==> config.mk <==
export PLATFORM = asap7
export DESIGN_NAME = fmc_dvi_cfg_sequencer
export DESIGN_NICKNAME = d
export VERILOG_FILES = /design/src/rtl/fmc_dvi_cfg_pkg.sv /design/src/rtl/fmc_dvi_cfg_sequencer.sv
export SDC_FILE = /design/constraint.sdc
export NUM_CORES = 1
export LEC_CHECK = 0
export ABC_CLOCK_PERIOD_IN_PS = 410
export BUFFER_PORTS_ARGS = -buffer_cell BUFx2_ASAP7_75t_R
export CORE_AREA = 2 2 10.7 10.9
export CORNER = TC
export CTS_CLUSTER_SIZE = 24
export DETAILED_ROUTE_END_ITERATION = 16
export DIE_AREA = 0 0 12.7 12.9
export HOLD_SLACK_MARGIN = 10.0
export MAX_ROUTING_LAYER = M5
export PLACE_DENSITY = 0.82
export SLEW_MARGIN = 5
export SYNTH_ARGS = -nofsm -noshare
export SYNTH_HDL_FRONTEND = slang
export SYNTH_SLANG_ARGS = --single-unit
==> constraint.sdc <==
# times in ps, capacitances in fF
create_clock -name clk -period 410 [get_ports clk]
set_clock_uncertainty 5 [all_clocks]
set_input_delay 20.5 -clock clk [delete_from_list [all_inputs] [get_ports clk]]
set_output_delay 20.5 -clock clk [all_outputs]
set_load 0.5 [all_outputs]
==> src/rtl/fmc_dvi_cfg_pkg.sv <==
// Shared types and constants for the DVI/DP FMC power-up configuration sequencer.
package fmc_dvi_cfg_pkg;

    localparam int unsigned TBL_W   = 23;
    localparam int unsigned DEV_W   = 7;
    localparam int unsigned REG_W   = 8;
    localparam int unsigned DAT_W   = 8;
    localparam int unsigned CNT_W   = 8;

    // Field positions inside one table word {dev, reg, data}
    localparam int unsigned DEV_MSB = 22;
    localparam int unsigned DEV_LSB = 16;
    localparam int unsigned REG_MSB = 15;
    localparam int unsigned REG_LSB = 8;
    localparam int unsigned DAT_MSB = 7;
    localparam int unsigned DAT_LSB = 0;

    // Device address that terminates the table early
    localparam logic [DEV_W-1:0] END_MARK_DEF = 7'h7F;

    typedef enum logic [2:0] {
        ST_IDLE,
        ST_DELAY,
        ST_FETCH,
        ST_ISSUE,
        ST_WAIT,
        ST_NEXT,
        ST_DONE,
        ST_ERROR
    } state_t;

    typedef struct packed {
        logic [DEV_W-1:0] dev;
        logic [REG_W-1:0] regaddr;
        logic [DAT_W-1:0] data;
    } tbl_entry_t;

    // Build one table word from its fields
    function automatic logic [TBL_W-1:0] tbl_pack(input logic [DEV_W-1:0] dev,
                                                  input logic [REG_W-1:0] regaddr,
                                                  input logic [DAT_W-1:0] data);
        logic [TBL_W-1:0] w;
        w                   = '0;
        w[DEV_MSB:DEV_LSB]  = dev;
        w[REG_MSB:REG_LSB]  = regaddr;
        w[DAT_MSB:DAT_LSB]  = data;
        return w;
    endfunction

endpackage

==> src/rtl/fmc_dvi_cfg_sequencer.sv <==
// Power-up configuration sequencer: waits a startup delay, then issues one I2C
// write per table entry with bounded NACK retry and early end-mark termination.
module fmc_dvi_cfg_sequencer
    import fmc_dvi_cfg_pkg::*;
#(
    parameter int unsigned      NUM_ENTRIES   = 16,
    parameter int unsigned      IDX_W         = 4,
    parameter int unsigned      STARTUP_DELAY = 1000,
    parameter int unsigned      MAX_RETRY     = 3,
    parameter logic [6:0]       END_MARK      = END_MARK_DEF
) (
    input  logic             clk,
    input  logic             reset,
    input  logic             start,
    output logic [IDX_W-1:0] tbl_idx,
    input  logic [22:0]      tbl_data,
    output logic             i2c_req,
    output logic [6:0]       i2c_dev,
    output logic [7:0]       i2c_reg,
    output logic [7:0]       i2c_wdata,
    input  logic             i2c_ack,
    input  logic             i2c_nack,
    output logic             busy,
    output logic             done,
    output logic             error,
    output logic [7:0]       count
);

    localparam int unsigned      DLY_W    = (STARTUP_DELAY > 1) ? $clog2(STARTUP_DELAY) : 1;
    localparam int unsigned      RTY_W    = (MAX_RETRY > 0) ? $clog2(MAX_RETRY + 1) : 1;
    localparam logic [IDX_W-1:0] LAST_IDX = IDX_W'(NUM_ENTRIES - 1);
    localparam logic [DLY_W-1:0] DLY_LAST = DLY_W'(STARTUP_DELAY - 1);
    localparam logic [RTY_W-1:0] RTY_MAX  = RTY_W'(MAX_RETRY);

    state_t           r_state, w_state_nxt;
    logic [DLY_W-1:0] r_dly, w_dly_nxt;
    logic [RTY_W-1:0] r_retry, w_retry_nxt;
    logic [IDX_W-1:0] r_idx, w_idx_nxt;
    logic             r_req, w_req_nxt;
    logic [6:0]       r_dev, w_dev_nxt;
    logic [7:0]       r_reg, w_reg_nxt;
    logic [7:0]       r_wdata, w_wdata_nxt;
    logic             r_busy, w_busy_nxt;
    logic             r_done, w_done_nxt;
    logic             r_error, w_error_nxt;
    logic [7:0]       r_count, w_count_nxt;
    tbl_entry_t       w_entry;

    assign w_entry = tbl_entry_t'(tbl_data);

    // State register; reset drops straight into the startup delay
    always_ff @(posedge clk or negedge reset) begin
        if (!reset) r_state <= ST_DELAY;
        else        r_state <= w_state_nxt;
    end

    // Next-state decode
    always_comb begin
        w_state_nxt = r_state;
        case (r_state)
            ST_IDLE, ST_DONE, ST_ERROR: if (start) w_state_nxt = ST_DELAY;
            ST_DELAY: if (r_dly == DLY_LAST) w_state_nxt = ST_FETCH;
            ST_FETCH: w_state_nxt = (w_entry.dev == END_MARK) ? ST_DONE : ST_ISSUE;
            ST_ISSUE: w_state_nxt = ST_WAIT;
            ST_WAIT: begin
                if (i2c_ack) begin
                    if (!i2c_nack)              w_state_nxt = ST_NEXT;
                    else if (r_retry < RTY_MAX) w_state_nxt = ST_ISSUE;
                    else                        w_state_nxt = ST_ERROR;
                end
            end
            ST_NEXT: w_state_nxt = (r_idx == LAST_IDX) ? ST_DONE : ST_FETCH;
            default: w_state_nxt = ST_IDLE;
        endcase
    end

    // Next values for the registered datapath and status outputs
    always_comb begin
        w_dly_nxt   = r_dly;
        w_retry_nxt = r_retry;
        w_idx_nxt   = r_idx;
        w_dev_nxt   = r_dev;
        w_reg_nxt   = r_reg;
        w_wdata_nxt = r_wdata;
        w_count_nxt = r_count;
        // A retry passes through ISSUE with req low, giving the engine an idle cycle
        w_req_nxt   = (w_state_nxt == ST_WAIT) ||
                      ((w_state_nxt == ST_ISSUE) && (r_state == ST_FETCH));
        w_busy_nxt  = !(w_state_nxt inside {ST_IDLE, ST_DONE, ST_ERROR});
        w_done_nxt  = (w_state_nxt == ST_DONE);
        w_error_nxt = (w_state_nxt == ST_ERROR);
        case (r_state)
            ST_IDLE, ST_DONE, ST_ERROR: begin
                if (start) begin
                    w_dly_nxt   = '0;
                    w_retry_nxt = '0;
                    w_idx_nxt   = '0;
                    w_count_nxt = '0;
                end
            end
            ST_DELAY: w_dly_nxt = (r_dly == DLY_LAST) ? '0 : r_dly + DLY_W'(1);
            ST_FETCH: begin
                w_dev_nxt   = w_entry.dev;
                w_reg_nxt   = w_entry.regaddr;
                w_wdata_nxt = w_entry.data;
            end
            ST_WAIT: begin
                if (i2c_ack) begin
                    if (!i2c_nack) begin
                        w_count_nxt = (r_count == 8'hFF) ? r_count : r_count + 8'd1;
                        w_retry_nxt = '0;
                    end else if (r_retry < RTY_MAX) begin
                        w_retry_nxt = r_retry + RTY_W'(1);
                    end
                end
            end
            ST_NEXT: if (r_idx != LAST_IDX) w_idx_nxt = r_idx + IDX_W'(1);
            default: ;
        endcase
    end

    // Datapath and status registers
    always_ff @(posedge clk or negedge reset) begin
        if (!reset) begin
            r_dly   <= '0;
            r_retry <= '0;
            r_idx   <= '0;
            r_req   <= 1'b0;
            r_dev   <= '0;
            r_reg   <= '0;
            r_wdata <= '0;
            r_busy  <= 1'b1;
            r_done  <= 1'b0;
            r_error <= 1'b0;
            r_count <= '0;
        end else begin
            r_dly   <= w_dly_nxt;
            r_retry <= w_retry_nxt;
            r_idx   <= w_idx_nxt;
            r_req   <= w_req_nxt;
            r_dev   <= w_dev_nxt;
            r_reg   <= w_reg_nxt;
            r_wdata <= w_wdata_nxt;
            r_busy  <= w_busy_nxt;
            r_done  <= w_done_nxt;
            r_error <= w_error_nxt;
            r_count <= w_count_nxt;
        end
    end

    assign tbl_idx   = r_idx;
    assign i2c_req   = r_req;
    assign i2c_dev   = r_dev;
    assign i2c_reg   = r_reg;
    assign i2c_wdata = r_wdata;
    assign busy      = r_busy;
    assign done      = r_done;
    assign error     = r_error;
    assign count     = r_count;

endmodule
; After elaboration in Yosys (flattened, before gate mapping)
; Index checks and enable logic that the tools add are counted.
[classes]
addsub = 4
order_cmp = 1
eq_ne = 22
mux = 24
n_reduce_logical = 14
[op_table]
columns = op, count
row1 = $mux W8, 4
row2 = $eq A3 B3 Y1 const B, 7
row3 = $mux W3, 7
row4 = $mux W10, 2
row5 = $pmux W10 S2, 1
row6 = $pmux W3 S6, 1
row7 = $pmux W8 S2, 1
row8 = $add A10 B1 Y10 const B, 1
row9 = $eq A10 B10 Y1 const B, 1
row10 = $ne A2 B2 Y1 const B, 5
row11 = $eq A3 B2 Y1 const B, 3
row12 = $add A8 B1 Y8 const B, 1
row13 = $eq A8 B8 Y1 const B, 1
row14 = $mux W2, 4
row15 = $mux W4, 2
row16 = $pmux W4 S2, 1
row17 = $eq A7 B7 Y1 const B, 1
row18 = $logic_not A3 Y1, 2
row19 = $reduce_bool A2 Y1, 3
row20 = $reduce_and A5 Y1, 1
row21 = $add A4 B1 Y4 const B, 1
row22 = $eq A4 B4 Y1 const B, 1
row23 = $ne A4 B4 Y1 const B, 1
row24 = $pmux W2 S2, 1
row25 = 12 further kinds, 12
[totals]
regBits = 54
input_bits = 28
out_inout_bits = 39
wordCells = 77

; Longest topological paths before layout
; Gate-level depths: netlist of the first run.
[logic_depth]
word_depth = 8
mapped_depth = 8

; Worst setup path after synthesis of the first run
; No wires, ideal clock.
[synth_path]
path_kind = register to register
start = register r_state[1]
end = register r_dly[8]
setup_ps = 18.7
arrival_time_ps = 270.8
required_time_ps = 386.3
path_slack_ps = 115.4
stages_incl_launch_ff = 8
path_buffers = 1
period_less_slack_ps = 294.6
cell_sequence = DFFASRHQNx1 BUFx3 NAND2x1 AO21x1 AO211x2 OR4x1 XOR2x2 AND2x2
[synth_between]
elab_chain_len = 4
word_cells_on_any_way = 9
[synth_lines]
columns = item, line
row1 = "start, declared", fmc_dvi_cfg_sequencer.sv:35  ; state_t r_state, w_state_nxt;
row2 = "start signal, assigned", fmc_dvi_cfg_sequencer.sv:54  ; else r_state <= w_state_nxt;
row3 = $eq A3 B3 Y1 / $logic_not A3 Y1 (equally long branches), fmc_dvi_cfg_sequencer.sv:92  ; case (r_state)
row4 = $reduce_or A3 Y1, fmc_dvi_cfg_sequencer.sv:92
row5 = $ne A2 B2 Y1 (no source line) / $reduce_bool A2 Y1 (equally long branches), n/a
row6 = $reduce_and A2 Y1 (no source line), n/a
row7 = "end signal, assigned", fmc_dvi_cfg_sequencer.sv:137  ; r_dly <= w_dly_nxt;
row8 = "end, declared", fmc_dvi_cfg_sequencer.sv:36  ; logic [DLY_W-1:0] r_dly, w_dly_nxt;
; Parallel ways exist; a longest one is shown, timed or not.
; A chain may end at the register's enable or synchronous reset.

; Worst setup path in the final report of the first run
[layout_path]
start = register r_state[2]
end = register r_reg[5], in the netlist i2c_reg[5]
[layout_between]
elab_chain_len = 1
[layout_lines]
columns = item, line
row1 = $eq A3 B2 Y1, fmc_dvi_cfg_sequencer.sv:92
row2 = "end signal, assigned", fmc_dvi_cfg_sequencer.sv:142  ; r_reg <= w_reg_nxt;
row3 = "end, declared", fmc_dvi_cfg_sequencer.sv:41  ; logic [7:0] r_reg, w_reg_nxt;
; No other way between the ends.

==> metrics.csv, run 1 <==
metric;value;unit
outcome;completed;
io_pins;67;
worst-setup-path-type;reg2reg;
yosysWarnings;1;
root_buffer;BUFx2;
finalSetupViolCount;0;
largest_reg_flops;10;
combPwrFrac;45.3;%
critPathCaptureType;flip-flop;
final_cells;551;
drive_gt1_share;39.6;%
syn_inst;290;
setup_tns;0;ps
nNetsFinal;514;
power.density;10200;nW/µm²
ys_types;32;
worstSetupStartpointType;flip-flop;
gp_congestion;0.602;
n_antenna_cell;0;
rsz0062_at_grt;no;
syn_area_per_cell;0.140;µm²
num_vias;3229;
cell_internal_pwr;0.361;mW
ir_worst_vdd;0.00275;V
critPathRequiredTime;453;ps
ys_ff_latch;54;
slowest_stage;DFFASRHQNx1;
start_util;54.3;%
drc;0;
track_usage;9.10;%
switching_share;36.2;%
regMostFlops;r_dly;
numCtsBuffers;5;
first_pass_iters;4;
path_clk_slew;51;ps
dp.cells;466;
netlist_area;40.5;µm²
cp_max_fo;45;
path_buf_inv;3;
cts_max_level;2;
netlist.area_leader.share;50.5;%
hold_viol;0;
async_flop_share;100;%
rows;32;
max_slew_margin;54.5;%
overflow;0;
period_share;84.6;%
grt_max_degree;46;
synth_area_leader_cell;DFFASRHQNx1;
ys_seq_area_share;50.5;%
clock_power_share;13.6;%
min_period;347;ps
cp_top_family;buffers and inverters;
synth-main-ff-cell;DFFASRHQNx1;
syn2layout_area_growth;36.3;%
cts_setup_buffers;0;
worstSkewPairLatency;60;ps
switchingPower;0.205;mW
crit_path_cell_trace;BUFx3 > NAND2x1 > NOR2x1 > BUFx3 > NOR2x1 > AO21x1 > BUFx2;
vias_per_cell;5.86;
die_w;12.7;µm
first_iter_violations;118;
critPathArrivalTime;389;ps
dp_hpwl;618;µm
core;74.6;µm²
cts_tree;done;
synthTopCellsByArea;DFFASRHQNx1, AO21x1, NOR2x1;
yosysMostFrequentCell;DFFASRHQNx1;
p_leak;38.9;nW
max_stage_delay;102;ps
synth_commonest_cells;DFFASRHQNx1, INVx1, AO21x1, NOR2x1, NAND2x1;
slew_violations;0;
dieArea;164;µm²
grt_pass1_wl;1.50;mm
wirelength;957;µm
worst_pin_slew;146;ps
clock_path_buffers;2;
holdWs;11.7;ps
wl_per_cell;1.74;µm
fmax;2.88;GHz
ant_nets;0;
fp.dieH;12.9;µm
cts_sinks;54;
first_global_vias;3240;
port_buffers;66;
hold_class;in2reg;
pwr-share-seq;41.1;%
max-cap-violations;0;
nFillCells;308;
==> worst reg2reg max path, stage by stage (launching register included) <==
cell,delay [ps]
DFFASRHQNx1,102
BUFx3,46
NAND2x1,30
NOR2x1,18
BUFx3,62
NOR2x1,32
AO21x1,21
BUFx2,20
==> metal layers <==
metal  vias up  wire [µm]  track usage, %
M2        1668        277            12.8
M6           0          0               -
M7           -          0               -
M1        1267          -               -
M4          71        108            2.44
M5           0         73            2.94
M3         223        498            15.7
==> repair_timing <==
item,in CTS,in global routing
hold buffers,76,1
resized for setup,0,0
endpoints found under the setup margin,0,0
endpoints found under the hold margin,69,2
==> metrics by stage <==
| step | cell area (µm²) | total power, mW | util, % | worst slack [ps] |
|---|---|---|---|---|
| after CTS | 55.2 | 0.558 | 73.9 | 73.8 |
| after detailed placement | 48.9 | 0.443 | 65.4 | 92.7 |
| final | 55.2 | 0.566 | 74.0 | 63.3 |
| after floorplan | 42.9 | 0.380 | - | 115 |
| after global routing | 55.2 | 0.586 | 74.0 | 51.8 |
| after global placement | 48.9 | 0.438 | 65.4 | 96.5 |
==> cell families (layout without fill, tap and decap cells) <==
| group | count (synthesis) | in the layout | share of synthesized area [%] |
|---|---|---|---|
| compound gates | 65 | 65 | 16.3 |
| xor+xnor | 5 | 5 | 2.01 |
| buf+inv | 60 | 204 | 7.81 |
| flops | 54 | 54 | 50.5 |
| other cells | 1 | 54 | 0.108 |
| simple gates | 105 | 105 | 23.3 |
==> area by class of cell <==
class	instances	area (µm²)	area share, %
clock inverter	2	0.190	0.343
inverter	49	2.14	3.88
multi-input combinational	175	16.9	30.5
tap	64	1.87	3.38
timing repair buffer	147	10.8	19.5
tie	54	2.36	4.28
clock buffer	6	0.569	1.03
sequential	54	20.5	37.1
==> cell usage in the layout (no fill, tap or decap), types with 2 or more instances in the layout <==
cell type / count
BUFx2: 148
DFFASRHQNx1: 54
TIEHIx1: 54
INVx1: 49
AO21x1: 35
NOR2x1: 35
NAND2x1: 15
OR3x1: 14
AND3x1: 14
OA21x2: 9
AND2x2: 9
OAI21x1: 9
OR2x2: 7
OR4x1: 4
XOR2x2: 4
BUFx3: 4
AO32x1: 3
OA211x2: 3
AND4x1: 2
AOI21x1: 2
==> power groups by stage <==
stage	clock, mW	combinational (mW)	sequential, mW
detailed placement	0	0.207	0.236
CTS	0.0773	0.250	0.231
finish	0.0770	0.256	0.233
floorplan	0	0.152	0.228
global route	0.0810	0.269	0.236
global placement	0	0.204	0.234
==> final timing paths <==
| kind | cells after the start | start | slack [ps] | endpoint |
|---|---|---|---|---|
| setup reg to reg | 7 | r_state[2]$_DFF_PN0_ | 63 | i2c_reg[5]$_DFFE_PN0P_ |
| hold / removal | 4 | start | 12 | r_dly[1]$_DFFE_PN0P_ |
| setup / recovery | 7 | r_state[2]$_DFF_PN0_ | 63 | i2c_reg[5]$_DFFE_PN0P_ |
| hold reg to reg | 1 | count[6]$_DFFE_PN0P_ | 58 | count[6]$_DFFE_PN0P_ |
| max in group asynchronous | 6 | reset | 299 | count[2]$_DFFE_PN0P_ |
| min in group asynchronous | 6 | reset | 26 | busy$_DFF_PN1_ |
(Power assumes the default switching activity.)
==> inputs of run 2 (changes only) <==
- ABC_CLOCK_PERIOD_IN_PS: 410 -> 280
- CORE_AREA: 2 2 10.7 10.9 -> 2 2 11.2 11.4
- DIE_AREA: 0 0 12.7 12.9 -> 0 0 13.2 13.4
- PLACE_DENSITY: 0.82 -> 0.78
- clock period: 410 -> 280 ps (I/O delays scaled with it)
==> metrics.csv, run 2 (synthesis results as in run 1) <==
metric;value;unit;change
gp_congestion;0.605;;was 0.602
worst_pin_slew;136;ps;was 146 ps
first_pass_iters;2;;was 4
syn2layout_area_growth;47.2;%;was 36.3%
clock_path_buffers;2;;unchanged
cts_sinks;54;;unchanged
cp_max_fo;14;;was 45
cts_max_level;2;;unchanged
final_cells;598;;was 551
numCtsBuffers;5;;unchanged
track_usage;9.16;%;was 9.10%
slew_violations;0;;unchanged
port_buffers;66;;unchanged
start_util;48.4;%;was 54.3%
wl_per_cell;1.72;µm;was 1.74 µm
final_cell_mix;BUFx2, DFFASRHQNx1, TIEHIx1;;unchanged
cp_top_family;simple AND/OR/NAND/NOR gates;;was buffers and inverters
register_area;20.5;µm²;unchanged
critPathRequiredTime;321;ps;was 453 ps
max-cap-violations;0;;unchanged
min-delay-start;tbl_data[20];;was start
io_pins;67;;unchanged
hold_viol;0;;unchanged
largest_reg_flops;10;;unchanged
fin_area;59.6;µm²;was 55.2 µm²
overflow;0;;unchanged
min_to;i2c_dev[4]$_DFFE_PN0P_;;was r_dly[1]$_DFFE_PN0P_
grt_max_degree;34;;was 46
dieArea;177;µm²;was 164 µm²
fp.dieH;13.4;µm;was 12.9 µm
setup_tns;0;ps;unchanged
worstSkewPairLatency;61;ps;was 60 ps
final_common_cell;BUFx2;;unchanged
core;83.8;µm²;was 74.6 µm²
die_w;13.2;µm;was 12.7 µm
dp_hpwl;681;µm;was 618 µm
vias_per_cell;5.86;;about the same
cts_tree;done;;unchanged
r2r_cells;7;;unchanged
finalSetupViolCount;0;;unchanged
wl_m2;375;µm;was 277 µm
hold_class;in2reg;;unchanged
power.density;14600;nW/µm²;was 10200 nW/µm²
path_buf_inv;1;;was 3
period_share;99.4;%;was 84.6%
nNetsFinal;557;;was 514
grt_pass1_wl;1.64;mm;was 1.50 mm
worstSetupStartpointType;flip-flop;;unchanged
min_period;278;ps;was 347 ps
drc;0;;unchanged
fin_util;71.2;%;was 74.0%
drive_gt1_share;45.5;%;was 39.6%
nFillCells;385;;was 308
max_stage_delay;68;ps;was 102 ps
rrSetupSlack;2;ps;was 63 ps
root_buffer;BUFx2;;unchanged
worst-setup-path-type;reg2reg;;unchanged
regMostFlops;r_dly;;unchanged
r2r-end;r_dly[8]$_DFFE_PN0P_;;was i2c_reg[5]$_DFFE_PN0P_
max_slew_margin;57.6;%;was 54.5%
min_path_cells;5;;was 4
ir_worst_vdd;0.00459;V;was 0.00275 V
first_global_vias;3238;;was 3240
critPathCaptureType;flip-flop;;unchanged
rows;34;;was 32
slowest_stage;DFFASRHQNx1;;unchanged
worstReg2RegStart;r_state[2]$_DFF_PN0_;;unchanged
path_clk_slew;50;ps;was 51 ps
critPathArrivalTime;319;ps;was 389 ps
num_vias;3506;;was 3229
fmax;3.59;GHz;was 2.88 GHz
p_leak;46.9;nW;was 38.9 nW
wirelength;1.03;mm;was 957 µm
crit_path_cell_trace;BUFx6f > NAND2x2 > AO21x1 > AO211x2 > OR4x1 > XOR2x2 > AND2x2;;was BUFx3 > NAND2x1 > NOR2x1 > BUFx3 > NOR2x1 > AO21x1 > BUFx2
ant_nets;0;;unchanged
first_iter_violations;114;;was 118
rsz0062_at_grt;yes;;was no
outcome;completed;;unchanged
multiInputGateArea;17.2;µm²;was 16.9 µm²
dp.cells;497;;was 466
n_antenna_cell;0;;unchanged
wl_m3;518;µm;was 498 µm
place_area;51.8;µm²;was 48.9 µm²
m4_length;110;µm;was 108 µm
-- run 2: cell types whose count changed in the layout (fill, tap and decap cells not counted), moves of 2 or more --
cell / previous run / this run
INVx1: 49 / 47
BUFx6f: 0 / 5
NAND2x2: 0 / 2
INVx2: 0 / 2
BUFx3: 4 / 29
BUFx2: 148 / 159
NAND2x1: 15 / 13
-- run 2: how the worst max path moves through the flow --
stage | start | end | slack, ps | cells after the start
finish | r_state[2]$_DFF_PN0_ | r_dly[8]$_DFFE_PN0P_ | 2 | 7
global placement | r_state[1]$_DFF_PN0_ | count[5]$_DFFE_PN0P_ | 6 | 8
detailed placement | r_state[1]$_DFF_PN0_ | count[1]$_DFFE_PN0P_ | 1 | 7
global route | r_state[1]$_DFF_PN0_ | r_dly[8]$_DFFE_PN0P_ | -6 | 7
floorplan | r_state[1]$_DFF_PN0_ | r_dly[8]$_DFFE_PN0P_ | -7 | 7
CTS | r_state[1]$_DFF_PN0_ | r_dly[8]$_DFFE_PN0P_ | 2 | 7
-- run 2: worst min-delay path, delay by kind of cell --
kind / cells / cell delay (ps)
buffers and inverters: 4 / 69
AO/OA/AOI/OAI: 1 / 19
-- run 2: timing repair --
item                                    CTS  global route
pin swaps                                 2             7
cloned                                    1             0
resized for setup                         2             4
endpoints found under the hold margin    65             7
hold buffers                             81             7
endpoints found under the setup margin    3             6
setup buffers                             1             3
-- run 2: metal layers --
metal	global-route usage, %	vias to the layer above	share of wire [%]
M2	15.5	1893	36
M3	14.7	233	50
M5	1.47	0	2.6
M7	-	-	0
M4	2.40	25	11
M6	-	0	0
M1	-	1355	-
-- run 2: cell type report --
cell class,instances,share of cell area [%]
Timing Repair Buffer,189,24.6
Tap cell,68,3.32
Inverter,49,3.64
Clock inverter,2,0.342
Sequential cell,54,34.3
Clock buffer,6,0.904
Multi-Input combinational cell,176,28.9
Tie cell,54,3.96
-- run 2: power breakdown --
part / switching (mW) / internal, mW / total [mW]
Clock: 0.0764 / 0.0349 / 0.111
Combinational: 0.182 / 0.246 / 0.428
Sequential: 0.0531 / 0.277 / 0.330
-- run 2: through the flow --
stage	setup WS (ps)	total power, mW	hold slack [ps]
3_3_place_gp	5.75	0.671	33.6
3_5_place_dp	1.44	0.678	33.9
4_1_cts	2.12	0.849	10.1
5_1_grt	-5.66	0.902	10.3
2_1_floorplan	-6.54	0.557	-17.7
6_report	1.73	0.869	13.1
==> inputs of run 3 (changes only) <==
- CELL_PAD_IN_SITES_DETAIL_PLACEMENT: default -> 0
- CELL_PAD_IN_SITES_GLOBAL_PLACEMENT: default -> 1
- CORE_AREA: 2 2 11.2 11.4 -> 2 2 12.3 12.5
- DIE_AREA: 0 0 13.2 13.4 -> 0 0 14.3 14.5
- SKIP_LAST_GASP: default -> 1
==> metrics.csv, run 3 (synthesis results as in run 1) <==
metric;value;unit;change
cts_tree;done;;unchanged
io_pins;67;;unchanged
holdWs;13.6;ps;was 13.1 ps
n_antenna_cell;0;;unchanged
core;105;µm²;was 83.8 µm²
regMostFlops;r_dly;;unchanged
finalSetupViolCount;2;;was 0
crit_top_cell;BUFx6f;;
rows;38;;was 34
fin_util;58.1;%;was 71.2%
min_period;285;ps;was 278 ps
nFillCells;539;;was 385
place_ws;-2.42;ps;was 1.44 ps
dieArea;207;µm²;was 177 µm²
syn2layout_area_growth;50.0;%;was 47.2%
critPathRequiredTime;322;ps;was 321 ps
wl_m2;398;µm;was 375 µm
overflow;0;;unchanged
final_cell_mix;BUFx2, DFFASRHQNx1, TIEHIx1;;unchanged
slew_violations;0;;unchanged
final_common_cell;BUFx2;;unchanged
p_leak;48.5;nW;was 46.9 nW
p_total;0.840;mW;was 0.869 mW
cp_top_family;simple AND/OR/NAND/NOR gates;;unchanged
ir_worst_vdd;0.00561;V;was 0.00459 V
worstSetupStartpointType;flip-flop;;unchanged
power.density;13800;nW/µm²;was 14600 nW/µm²
slowest_stage;DFFASRHQNx1;;unchanged
crit_end;r_dly[8]$_DFFE_PN0P_;;unchanged
r2r_cells;8;;was 7
path_clk_slew;49;ps;was 50 ps
cp_max_fo;5;;was 14
crit_cells;8;;was 7
multiInputGateArea;17.1;µm²;was 17.2 µm²
clock_path_buffers;2;;unchanged
m4_length;88;µm;was 110 µm
critPathArrivalTime;327;ps;was 319 ps
rrSetupSlack;-5;ps;was 2 ps
wl_m3;480;µm;was 518 µm
root_buffer;BUFx2;;unchanged
max-cap-violations;0;;unchanged
wirelength;998;µm;was 1.03 mm
max_slew_margin;57.8;%;was 57.6%
start_util;38.7;%;was 48.4%
max_stage_delay;74;ps;was 68 ps
period_share;102;%;was 99.4%
worstReg2RegStart;r_state[2]$_DFF_PN0_;;unchanged
setup_tns;-5.39;ps;was 0 ps
first_iter_violations;80;;was 114
nNetsFinal;572;;was 557
grt_max_degree;46;;was 34
track_usage;7.49;%;was 9.16%
grt_pass1_wl;1.59;mm;was 1.64 mm
worstSkewPairLatency;60;ps;was 61 ps
r2r-end;r_dly[8]$_DFFE_PN0P_;;unchanged
worst-setup-path-type;reg2reg;;unchanged
wl_per_cell;1.61;µm;was 1.72 µm
die_w;14.3;µm;was 13.2 µm
critPathLaunch;r_state[2]$_DFF_PN0_;;unchanged
fmax;3.51;GHz;was 3.59 GHz
failed_checks;negative setup slack;;
min_path_cells;5;;unchanged
cts_max_level;2;;unchanged
hold_class;in2reg;;unchanged
register_area;20.5;µm²;unchanged
ant_nets;0;;unchanged
cts_sinks;54;;unchanged
first_pass_iters;3;;was 2
crit_path_cell_trace;BUFx6f > NOR2x2 > NAND2x1 > BUFx6f > AO211x2 > OR4x1 > XOR2x2 > AND2x2;;was BUFx6f > NAND2x2 > AO21x1 > AO211x2 > OR4x1 > XOR2x2 > AND2x2
largest_reg_flops;10;;unchanged
worst_pin_slew;135;ps;was 136 ps
gp_congestion;0.628;;was 0.605
numCtsBuffers;5;;unchanged
drc;0;;unchanged
setup_ws;-5.11;ps;was 1.73 ps
num_vias;3466;;was 3506
dp_hpwl;670;µm;was 681 µm
critPathCaptureType;flip-flop;;unchanged
hold_viol;0;;unchanged
outcome;finished with violations;;was completed
path_buf_inv;2;;was 1
fp.dieH;14.5;µm;was 13.4 µm
rsz0062_at_grt;yes;;unchanged
vias_per_cell;5.58;;was 5.86
drive_gt1_share;47.0;%;was 45.5%
port_buffers;66;;unchanged
first_global_vias;3299;;was 3238
## run 3: report_power, final
| part | switching, mW | internal [mW] |
|---|---|---|
| Sequential | 0.0502 | 0.277 |
| Combinational | 0.174 | 0.240 |
| Clock | 0.0747 | 0.0236 |
## run 3: per-layer routing
metal,share of wire (%),global-route usage [%],vias up
M1,-,-,1385
M2,40,13.1,1888
M3,48,11.2,168
M4,8.8,2.20,25
M5,3.1,1.59,0
M6,0,-,0
M7,0,-,-
## run 3: worst min path at each step
stage,startpoint,endpoint,slack [ps]
after floorplan,reset,busy$_DFF_PN1_,-18
after global placement,tbl_data[6],i2c_wdata[6]$_DFFE_PN0P_,34
after detailed placement,tbl_data[6],i2c_wdata[6]$_DFFE_PN0P_,34
after CTS,tbl_data[17],i2c_dev[1]$_DFFE_PN0P_,10
after global routing,tbl_data[22],i2c_dev[6]$_DFFE_PN0P_,11
final,start,done$_DFF_PN0_,14
## run 3: timing repair
action / CTS / global route
pin swaps: 6 / 5
setup buffers: 6 / 3
cloned: 2 / 2
resized for setup: 3 / 6
hold buffers: 93 / 2
setup endpoints to repair: 6 / 33
hold endpoints to repair: 68 / 2
## run 3: layout make-up
cell class                      instances  share of cell area (%)
Multi-Input combinational cell        176                    28.2
Timing Repair Buffer                  204                    26.1
Clock buffer                            5                   0.599
Sequential cell                        54                    33.7
Tap cell                               76                    3.64
Tie cell                               54                    3.88
Inverter                               49                    3.55
Clock inverter                          3                   0.408
## run 3: stage by stage
step / instances / cell area, µm²
after global placement: 505 / 51.9
after floorplan: 343 / 43.0
after detailed placement: 505 / 51.9
final: 621 / 60.8
after CTS: 614 / 60.0
after global routing: 621 / 60.8
## run 3: tightest hold or removal path, stage by stage
cell     delay [ps]
BUFx2            14
BUFx2            23
OR3x1            19
OAI21x1          11
AND3x1           19
